<file path="src/rtl/hazard_stall_ctrl.sv">
// Purpose: produces the stall/flush controls for the IF/ID, ID/EX, EX/MEM and MEM/WB pipeline registers.
// Latency: the control outputs are combinational (0 cycles); halted, mem_err and stall_cycles are registered.
// Backpressure: a multi-cycle memory access freezes the whole pipe, and a load-use hazard holds PC and IF/ID.
//
// Ports:
//   clk, rst          : clock and synchronous active-high reset
//   id_rs/id_rt       : source registers of the instruction in ID; id_uses_rt qualifies id_rt
//   ex_MemRead/ex_rd  : the EX instruction is a load, and its destination register
//   id_branch_taken   : a branch resolved in ID is taken
//   id_hlt            : HLT is decoded in ID
//   mem_req/mem_ready : MEM-stage access request and completion
//   *_stall/*_flush   : per-register hold and bubble controls
//   halted, mem_err   : drain state reached / sticky watchdog error
//   stall_cycles      : saturating count of stall cycles
module hazard_stall_ctrl #(
  parameter int REG_ID_W    = 4,
  parameter int MEM_TIMEOUT = 15,
  parameter int CNT_W       = 16
) (
  input  logic                clk,
  input  logic                rst,
  input  logic [REG_ID_W-1:0] id_rs,
  input  logic [REG_ID_W-1:0] id_rt,
  input  logic                id_uses_rt,
  input  logic                ex_MemRead,
  input  logic [REG_ID_W-1:0] ex_rd,
  input  logic                id_branch_taken,
  input  logic                id_hlt,
  input  logic                mem_req,
  input  logic                mem_ready,
  output logic                pc_stall,
  output logic                ifid_stall,
  output logic                ifid_flush,
  output logic                idex_stall,
  output logic                idex_flush,
  output logic                exmem_stall,
  output logic                memwb_flush,
  output logic                halted,
  output logic                mem_err,
  output logic [CNT_W-1:0]    stall_cycles
);

  localparam int WAIT_W = (MEM_TIMEOUT < 2) ? 1 : $clog2(MEM_TIMEOUT + 1);

  typedef enum logic [1:0] {RUN, MEM_WAIT, HALTED} state_t;

  state_t            r_state;
  logic [WAIT_W-1:0] r_wait_cnt;
  logic              r_mem_err;
  logic [CNT_W-1:0]  r_stall_cnt;

  logic w_freeze;
  logic w_luse;

  assign w_freeze = mem_req & ~mem_ready;
  // Register 0 is hard-wired, so a load targeting it can never create a hazard.
  assign w_luse   = ex_MemRead & (ex_rd != '0) &
                    ((ex_rd == id_rs) | (id_uses_rt & (ex_rd == id_rt)));

  always_comb begin
    pc_stall    = 1'b0;
    ifid_stall  = 1'b0;
    ifid_flush  = 1'b0;
    idex_stall  = 1'b0;
    idex_flush  = 1'b0;
    exmem_stall = 1'b0;
    memwb_flush = 1'b0;
    if (!rst) begin
      if (r_state == HALTED) begin
        // Keep feeding bubbles so the younger stages drain. MEM may still be
        // waiting on the last access, so the freeze is still honoured.
        pc_stall   = 1'b1;
        ifid_flush = 1'b1;
        if (w_freeze) begin
          ifid_stall  = 1'b1;
          idex_stall  = 1'b1;
          exmem_stall = 1'b1;
          memwb_flush = 1'b1;
        end
      end else if (w_freeze) begin
        pc_stall    = 1'b1;
        ifid_stall  = 1'b1;
        idex_stall  = 1'b1;
        exmem_stall = 1'b1;
        memwb_flush = 1'b1;
      end else if (w_luse) begin
        // A branch that arrives together with a load-use hazard is dropped
        // here. ID holds the branch and resolves it again next cycle.
        pc_stall   = 1'b1;
        ifid_stall = 1'b1;
        idex_flush = 1'b1;
      end else begin
        if (id_branch_taken) begin
          ifid_flush = 1'b1;
        end
        if (id_hlt && (r_state == RUN)) begin
          pc_stall   = 1'b1;
          ifid_flush = 1'b1;
        end
      end
    end
  end

  always_ff @(posedge clk) begin
    if (rst) begin
      r_state     <= RUN;
      r_wait_cnt  <= '0;
      r_mem_err   <= 1'b0;
      r_stall_cnt <= '0;
    end else begin
      if ((r_state != HALTED) && pc_stall && (r_stall_cnt != {CNT_W{1'b1}})) begin
        r_stall_cnt <= r_stall_cnt + CNT_W'(1);
      end
      case (r_state)
        RUN: begin
          if (w_freeze) begin
            if (MEM_TIMEOUT <= 1) begin
              r_mem_err <= 1'b1;
              r_state   <= HALTED;
            end else begin
              r_wait_cnt <= WAIT_W'(1);
              r_state    <= MEM_WAIT;
            end
          end else if (id_hlt && !w_luse) begin
            r_state <= HALTED;
          end
        end
        MEM_WAIT: begin
          if (w_freeze) begin
            // The counter holds the number of freeze cycles seen so far. This
            // edge makes MEM_TIMEOUT of them, so the watchdog trips here.
            if (r_wait_cnt >= WAIT_W'(MEM_TIMEOUT - 1)) begin
              r_mem_err  <= 1'b1;
              r_wait_cnt <= '0;
              r_state    <= HALTED;
            end else begin
              r_wait_cnt <= r_wait_cnt + WAIT_W'(1);
            end
          end else begin
            r_wait_cnt <= '0;
            r_state    <= RUN;
          end
        end
        HALTED: begin
          r_state <= HALTED;
        end
        default: begin
          r_state <= RUN;
        end
      endcase
    end
  end

  assign halted       = (r_state == HALTED);
  assign mem_err      = r_mem_err;
  assign stall_cycles = r_stall_cnt;

endmodule

</file>
<file path="config.mk">
export PLATFORM = ihp-sg13g2
export DESIGN_NAME = hazard_stall_ctrl
export DESIGN_NICKNAME = d
export VERILOG_FILES = /design/src/rtl/hazard_stall_ctrl.sv
export SDC_FILE = /design/constraint.sdc
export NUM_CORES = 1
export LEC_CHECK = 0
export BUFFER_PORTS_ARGS = -buffer_cell sg13g2_buf_2
export CAP_MARGIN = 25
export CELL_PAD_IN_SITES_DETAIL_PLACEMENT = 0
export CELL_PAD_IN_SITES_GLOBAL_PLACEMENT = 2
export CORE_MARGIN = 25
export CORE_UTILIZATION = 33
export CTS_CLUSTER_SIZE = 7
export DETAILED_ROUTE_END_ITERATION = 8
export PLACE_DENSITY = 0.92
export SYNTH_ARGS = -nofsm -noshare
export SYNTH_HDL_FRONTEND = slang
export SYNTH_SLANG_ARGS = --single-unit
</file>
<file path="constraint.sdc">
create_clock -name clk -period 1.34 [get_ports clk]
set_input_delay 0.134 -clock clk [delete_from_list [all_inputs] [get_ports clk]]
set_output_delay 0.134 -clock clk [all_outputs]
set_load 0.1 [all_outputs]
</file>
==> flow_summary.toml, run 1 <==
[run_status]
outcome = "complete, no violations"

[clocking]
cts_tree = "built"
cts.sinks = 23
clkTransAtPathRegs_ns = 0.05
clk_path_buf_depth = 2
clk_latency_ns = 0.19
cts_buffers = 5
h-tree-depth = 2
cts_root_buffer = "buf_4"

[route]
wl_metal4_um = 56
drt-metal2-wl_um = 3437
dr_wl_metal3_um = 2310
wl_per_cell_um = 21.41
drtIter0Drc = 103
drtAntennaViolNets = 0
dr_total_vias = 1412
drc = 0
vias_per_cell = 5.210
drtPass1Iterations = 4
wirelength_um = 5803

[synth]
ys_seq_area_share_pct = 41.24
yosysUniqueCellTypes = 28
synthCells = 184
synth_seq_cells = 23
synth_area_sq_um = 2732
ys_warn_count = 1
syn_avg_cell_area_sq_um = 14.85

[setup_path]
endpoint = "ifid_stall"
endpoint_kind = "output port"
startpoint_type = "input port"
criticalPathCategory = "in -> out"
slowest_stage = "buf_4"
cp.depth = 8
critPathMaxFanout = 3
crit_chain = "buf_2, xor2_1, nor4_2, buf_1, a22oi_1, nand2b_1, o21ai_1, buf_4"
cp.buffers_inverters = 3
reg2reg_setup_slack_ns = 0.15
critPathTopFamily = "buffers and inverters"
r2r_end = "stall_cycles[1]"
rr_worst_depth = 6
arrival_ns = 1.08
startpoint = "ex_rd[1]"
critPathMaxStageDelay_ns = 0.20
crit_required_ns = 1.21
r2r-start = "stall_cycles[5]"

[global_route]
overflow = 0
gr-usage-all-layers_pct = 4.211
antenna_found_initial = 0
grt_max_degree = 9
grt_pass1_wl_um = 9432
grt_pass1_vias = 1527

[flow_run]
cap_violations = 0

[sta]
hold_violations = 0
finalCritPeriodShare_pct = 90.80
slew_viol_final = 0
max_clock_freq_ghz = 0.8219
fin_crit_ns = 1.217
tightest_slew_ns = 0.2231
worst_clock_skew_ns = 0.01025
fin_ws_ns = 0.1232
relSlewSlack_pct = 91.10
rsz0062_at_grt = "false"
drv_fanout = 0
holdWs_ns = 0.1313
finalSetupViolCount = 0

[finish]
mostFrequentLayoutCell = "buf_2"
fin_cells = 271
regArea_sq_um = 1152
nets = 290
n_fill_cell = 505
mostFrequentLayoutCells = "buf_2 (44), tiehi (23), nor2_1 (20), buf_1 (19), inv_1 (16)"
syn2layout_area_growth_pct = 30.81
multi_input_area_sq_um = 1468
drive_gt1_share_pct = 28.41
insertedDiodeCount = 0
final_core_util_pct = 45.56

[floorplanning]
taps = 0
die_h_um = 141.0
coreArea_sq_um = 7845
ios = 45
die-area_sq_um = 19880
die_x_um = 141.0
core.rowCount = 23
initial_core_util_pct = 34.83

[place]
gp_congestion = 0.4975
pre_cts_ws_ns = 0.02057
port_buffers = 44
dp_cells = 262
place_hpwl_um = 4845

[hold_path]
hp-class = "in -> reg"

[pwr]
worst_ir_drop_vdd_mv = 3.776
cellPowerDensity_nw_per_um2 = 415.9
totalPowerFinal_uw = 1487
p_leak_uw = 0.2778
-- area by class of cell --
type	count	share of cell area, %
clock buffers	7	2.437
clock inverters	1	0.1523
tie cells	23	4.670
inverters	15	2.284
repair buffers	66	17.16
multi-input cells	136	41.07
flip-flops and latches	23	32.23
-- registers in the layout (all words and copies together) (netlist names) --
register and count:
stall_cycles 16, r_wait_cnt 4, mem_err 1, r_state 2
-- worst min-delay path by stage --
stage                              from            end  slack, ns  cells past startpoint
final                            id_hlt     r_state[1]       0.13                      3
after global routing             id_hlt     r_state[1]       0.14                      3
after CTS                        id_hlt     r_state[1]       0.12                      3
after detailed placement  r_wait_cnt[3]  r_wait_cnt[3]       0.29                      2
after global placement          mem_err        mem_err       0.28                      2
after floorplan                  id_hlt     r_state[1]       0.25                      2
-- cell usage after synthesis --
| cell type | n | area [sq um] |
|---|---|---|
| buf_2 | 2 | 18.14 |
| tiehi | 1 | 7.258 |
| or2_1 | 4 | 36.29 |
| or3_1 | 5 | 63.50 |
| buf_4 | 1 | 14.52 |
| mux2_1 | 10 | 181.4 |
| a21o_1 | 1 | 12.70 |
| a22oi_1 | 1 | 10.85 |
| nand2b_1 | 4 | 36.29 |
| nor3_1 | 12 | 108.9 |
| o21ai_1 | 12 | 108.9 |
| buf_1 | 6 | 43.55 |
| xor2_1 | 9 | 130.6 |
| nor4_1 | 3 | 32.66 |
| nor2b_1 | 11 | 99.79 |
| or4_1 | 2 | 29.03 |
| nor2_2 | 1 | 10.89 |
| nor4_2 | 3 | 65.32 |
| nand2_1 | 5 | 36.29 |
| a221oi_1 | 4 | 58.06 |
| dfrbpq_1 | 23 | 1127 |
| nand4_1 | 5 | 54.43 |
| nor2_1 | 22 | 159.7 |
| and2_1 | 1 | 9.072 |
| xnor2_1 | 1 | 14.52 |
| inv_1 | 15 | 81.65 |
| nand3_1 | 8 | 72.58 |
| a21oi_1 | 12 | 108.9 |
-- timing repair --
item / CTS / global route
hold buffers: 0 / 0
endpoints found under the setup margin: 0 / 11
resized for setup: 0 / 4
setup buffers: 0 / 1
-- per-layer routing --
layer	vias to the layer above	share of wire, %	global-route usage [%]
Metal5	-	0	0
Metal3	12	40	6.051
Metal2	599	59	11.44
Metal4	0	0.97	0
Metal1	801	-	-
-- cells by family (layout without fill, tap and decap cells) --
kind of cell    count (synthesis)  count (layout)  share of synthesized area, %
simple gates                   86              86                         29.81
compound gates                 30              30                         10.95
buf+inv                        24              89                         5.777
flops                          23              23                         41.24
xor+xnor                       10              10                         5.312
mux                            10              10                         6.640
other cells                     1              23                        0.2656
-- stage by stage --
| stage | area, sq um | setup TNS, ns |
|---|---|---|
| after floorplan | 2954 | -0.3588 |
| after global placement | 3442 | 0 |
| after detailed placement | 3442 | 0 |
| after CTS | 3534 | 0 |
| after global routing | 3574 | 0 |
| final | 3574 | 0 |
-- where the power goes --
group	switching, uW	total [uW]	internal (uW)
clock	162	319	157
sequential	6.21	947	941
combinational	145	221	75.7
-- worst register-to-register path, stage by stage (launching register included) --
cell	delay, ns
dfrbpq_2	0.22
nand4_1	0.14
or4_1	0.28
buf_1	0.13
o21ai_1	0.14
o21ai_1	0.08
a21oi_1	0.08
Power figures use the tool's default switching activity.
==> run 2: changes to the inputs <==
==> constraint.sdc (replaced) <==
create_clock -name clk -period 1.34 [get_ports clk]
set_input_delay 0 -clock clk [delete_from_list [all_inputs] [get_ports clk]]
set_output_delay 0 -clock clk [all_outputs]
set_load 0.1 [all_outputs]
==> flow_summary.toml, run 2 (same netlist as run 1, synthesis figures left out) <==
[floorplanning]
die_h_um = 141.0
coreArea_sq_um = 7845
initial_core_util_pct = 34.83
taps = 0
die-area_sq_um = 19880
die_x_um = 141.0
ios = 45
core.rowCount = 23

[route]
dr_total_vias = 1428
drtIter0Drc = 67
wl_metal4_um = 71
drtAntennaViolNets = 0
drc = 0
vias_per_cell = 5.328
drt-metal2-wl_um = 3497
wirelength_um = 5937
drtPass1Iterations = 4
dr_wl_metal3_um = 2368
wl_per_cell_um = 22.15

[sta]
drv_fanout = 0
finalSetupViolCount = 0
rsz0062_at_grt = "false"
slew_viol_final = 0
holdWs_ns = 0.07149
relSlewSlack_pct = 88.84
finalCritPeriodShare_pct = 90.53
fin_crit_ns = 1.213
hold_violations = 0
fin_setup_tns_ns = 0
tightest_slew_ns = 0.2798
max_clock_freq_ghz = 0.8243
worst_clock_skew_ns = 0.009072

[setup_path]
endpoint = "stall_cycles[1]"
crit_required_ns = 1.41
crit_chain = "nand4_1, or4_1, buf_1, o21ai_1, o21ai_1, a21oi_1"
startpoint = "stall_cycles[5]"
cp_common_cell = "o21ai_1"
rr_worst_depth = 6
reg2reg_setup_slack_ns = 0.13
critPathMaxFanout = 6
arrival_ns = 1.29
r2r_end = "stall_cycles[1]"
endpoint_kind = "register"
r2r-start = "stall_cycles[5]"
startpoint_type = "register"
critPathMaxStageDelay_ns = 0.28
slowest_stage = "or4_1"
criticalPathCategory = "reg -> reg"

[finish]
n_fill_cell = 505
nets = 287
mostFrequentLayoutCell = "buf_2"
largest_reg_flops = 16
fin_cells = 268
drive_gt1_share_pct = 27.99
syn2layout_area_growth_pct = 28.69
final_core_util_pct = 44.82
insertedDiodeCount = 0
mostFrequentLayoutCells = "buf_2 (48), tiehi (23), nor2_1 (21), inv_1 (16), buf_1 (15)"

[clocking]
h-tree-depth = 2
ctsResizeCount = 0
clkTransAtPathRegs_ns = 0.05
cts_root_buffer = "buf_4"
clk_latency_ns = 0.20
cts_tree = "built"
cts.sinks = 23
clk_path_buf_depth = 2
cts_buffers = 5

[pwr]
p_clk_share_pct = 21.4
comb_power_share_pct = 14.2
p_int_uw = 1166
switchingPower_uw = 307.5
cellPowerDensity_nw_per_um2 = 419.2
p_leak_uw = 0.2809
worst_ir_drop_vdd_mv = 2.109
power_frac_seq_pct = 64.4
swShare_pct = 20.86

[place]
port_buffers = 44
gp_congestion = 0.4948
dp_cells = 256
place_hpwl_um = 4920

[global_route]
grt_pass1_wl_um = 9302
overflow = 0
grt_pass1_vias = 1461
gr-usage-all-layers_pct = 4.196
antenna_found_initial = 0
grt_max_degree = 9

[run_status]
outcome = "complete, no violations"

[hold_path]
hp-class = "in -> reg"

[flow_run]
cap_violations = 0
==> run 2: cell types whose count changed in the layout (fill, tap and decap cells not counted), sizes merged <==
cell / previous run / this run
dlygate4sd3: 0 / 1
buf: 73 / 69
==> run 2: layer usage <==
| layer | up-vias | part of all wire (%) | track usage (%) |
|---|---|---|---|
| Metal4 | 0 | 1.2 | 0 |
| Metal5 | - | 0 | 0 |
| Metal3 | 19 | 40 | 5.979 |
| Metal1 | 796 | - | - |
| Metal2 | 613 | 59 | 11.46 |
==> run 2: worst max-delay path, delay by kind of cell, from the launching register on <==
| kind | cells | cell delay, ns |
|---|---|---|
| DFF | 1 | 0.22 |
| AOI/OAI and AO/OA | 3 | 0.30 |
| buffers and inverters | 1 | 0.14 |
| and+or+nand+nor | 2 | 0.44 |
==> run 2: what timing repair did <==
item | 4_1_cts | 5_1_grt
setup buffers | 0 | 3
hold endpoints to repair | 1 | 0
endpoints found under the setup margin | 0 | 9
hold buffers | 1 | 0
==> run 2: layout make-up <==
class / count / area (sq um) / share of cell area [%]
tie cells: 23 / 166.9 / 4.747
multi-input cells: 136 / 1453 / 41.33
inverters: 15 / 81.65 / 2.322
repair buffers: 63 / 569.7 / 16.20
flip-flops and latches: 23 / 1152 / 32.77
clock buffers: 7 / 87.09 / 2.477
clock inverters: 1 / 5.443 / 0.1548
==> run 2: how the worst min path moves through the flow <==
stage | start | slack, ns | endpoint | depth (start not counted)
global route | rst | 0.07 | stall_cycles[9] | 3
finish | rst | 0.07 | stall_cycles[9] | 3
global placement | id_hlt | 0.21 | r_state[1] | 3
detailed placement | id_hlt | 0.21 | r_state[1] | 3
CTS | rst | 0.07 | stall_cycles[9] | 3
floorplan | id_hlt | 0.12 | r_state[1] | 2
==> run 2: stage by stage <==
step,area (sq um),setup slack [ns],total power [uW]
after floorplan,2930,-0.03166,1102
after global placement,3382,0.1040,1168
after detailed placement,3382,0.08056,1170
after CTS,3491,0.06758,1486
after global routing,3516,0.03010,1539
final,3516,0.1269,1474
==> run 2: power groups by stage <==
stage	Sequential (uW)	Combinational, uW	Clock [uW]
2_1_floorplan	973	130	0
3_3_place_gp	961	207	0
3_5_place_dp	962	208	0
4_1_cts	948	210	328
5_1_grt	948	228	362
6_report	949	209	315
==> run 3: changes to the inputs <==
--- a/config.mk
+++ b/config.mk
@@ -10,10 +10,11 @@
 export CELL_PAD_IN_SITES_DETAIL_PLACEMENT = 0
 export CELL_PAD_IN_SITES_GLOBAL_PLACEMENT = 2
 export CORE_MARGIN = 25
-export CORE_UTILIZATION = 33
+export CORE_UTILIZATION = 24
 export CTS_CLUSTER_SIZE = 7
 export DETAILED_ROUTE_END_ITERATION = 8
-export PLACE_DENSITY = 0.92
+export MAX_ROUTING_LAYER = Metal4
+export PLACE_DENSITY = 0.73
 export SYNTH_ARGS = -nofsm -noshare
 export SYNTH_HDL_FRONTEND = slang
 export SYNTH_SLANG_ARGS = --single-unit
==> flow_summary.toml, run 3 (same netlist as run 1, synthesis figures left out) <==
[run_status]
outcome = "complete, no violations"

[setup_path]
startpoint_type = "register"
critPathMaxFanout = 6
arrival_ns = 1.35
endpoint_kind = "register"
criticalPathCategory = "reg -> reg"
crit_required_ns = 1.42

[clocking]
cts_tree = "built"
cts_root_buffer = "buf_4"
clk_path_buf_depth = 2
clk_latency_ns = 0.20
clkTransAtPathRegs_ns = 0.05
cts.sinks = 23
cts_buffers = 5
h-tree-depth = 2

[finish]
n_fill_cell = 774
fin_cells = 274
mostFrequentLayoutCell = "buf_2"
fin_area_sq_um = 3569
insertedDiodeCount = 0
nets = 293
drive_gt1_share_pct = 27.01
mostFrequentLayoutCells = "buf_2 (46), tiehi (23), buf_1 (22), nor2_1 (20), inv_1 (16)"
largest_reg_flops = 16
syn2layout_area_growth_pct = 30.61

[global_route]
grt_pass1_wl_um = 9684
overflow = 0
grt_max_degree = 9
grt_pass1_vias = 1502
gr-usage-all-layers_pct = 4.946
antenna_found_initial = 0

[place]
post_dp_cell_area_sq_um = 3400
gp_congestion = 0.6108
dp_cells = 261
port_buffers = 44
place_hpwl_um = 5206

[route]
drt-metal2-wl_um = 3740
dr_total_vias = 1414
drtIter0Drc = 48
wl_metal4_um = 19
drc = 0
wl_per_cell_um = 23.01
drtPass1Iterations = 4
drtAntennaViolNets = 0
top_layer_used = "Metal4"
dr_wl_metal3_um = 2546
vias_per_cell = 5.161
wirelength_um = 6306

[floorplanning]
initial_core_util_pct = 25.24
ios = 45
coreArea_sq_um = 10830
die-area_sq_um = 24550
taps = 0
core.rowCount = 27
die_x_um = 156.7
die_h_um = 156.7

[pwr]
swShare_pct = 21.46
power_frac_seq_pct = 63.8
switchingPower_uw = 318.3
p_int_uw = 1165
cellPowerDensity_nw_per_um2 = 415.7
totalPowerFinal_uw = 1484
p_clk_share_pct = 22.0
comb_power_share_pct = 14.3
p_leak_uw = 0.4581
worst_ir_drop_vdd_mv = 3.006

[sta]
slew_viol_final = 0
hold_violations = 0
fin_setup_tns_ns = 0
max_clock_freq_ghz = 0.7881
finalCritPeriodShare_pct = 94.69
holdWs_ns = 0.1740
worst_clock_skew_ns = 0.005152
tightest_slew_ns = 0.2559
drv_fanout = 0
fin_crit_ns = 1.269
finalSetupViolCount = 0
relSlewSlack_pct = 89.79
rsz0062_at_grt = "false"

[hold_path]
hp-class = "in -> reg"

[flow_run]
cap_violations = 0
==> run 3: changes by cell type in the layout (fill, tap and decap cells not counted) <==
cell	change
buf_1	+7
buf_2	-2
dlygate4sd3_1	+1
nor2_1	-1
nor2_2	+1
==> run 3: area by class of cell <==
type	count	area [sq um]	area share, %
repair buffers	69	618.7	17.34
flip-flops and latches	23	1152	32.28
clock buffers	7	87.09	2.440
tie cells	23	166.9	4.677
clock inverters	1	5.443	0.1525
multi-input cells	136	1457	40.82
inverters	15	81.65	2.288
==> run 3: path summary, 6_finish.rpt <==
check / from / end / slack [ns] / depth (start not counted)
setup / recovery: stall_cycles[3] / stall_cycles[13] / 0.07 / 7
hold / removal: mem_ready / r_wait_cnt[0] / 0.17 / 5
setup reg to reg: stall_cycles[3] / stall_cycles[13] / 0.07 / 7
hold reg to reg: r_wait_cnt[3] / r_wait_cnt[3] / 0.30 / 2
==> run 3: worst max-delay path, stage by stage, from the launching register on <==
cell	delay (ns)
dfrbpq_2	0.21
nand4_1	0.10
buf_2	0.11
or4_1	0.26
buf_1	0.10
nor2_2	0.14
nor3_1	0.09
mux2_1	0.14
==> run 3: timing repair <==
action                     in CTS  in global routing
setup buffers                   0                  3
hold endpoints to repair        3                  0
hold buffers                    2                  0
resized for setup               0                  3
setup endpoints to repair       0                  4
==> run 3: through the flow <==
step	utilization (%)	worst slack [ns]
2_1_floorplan	-	-0.03166
3_3_place_gp	31.41	0.06768
3_5_place_dp	31.41	0.05473
4_1_cts	32.56	0.09631
5_1_grt	32.96	0.003369
6_report	32.96	0.07120
==> run 3: routing by layer <==
layer	vias up	GRT usage [%]
Metal5	-	-
Metal4	0	0
Metal3	6	5.332
Metal2	594	9.391
Metal1	814	-
==> run 3: power by group through the flow <==
stage,clock [uW],sequential [uW],combinational [uW]
final,326,946,212
after global routing,372,945,232
after CTS,340,946,213
after detailed placement,0,960,208
after global placement,0,960,208
after floorplan,0,973,130
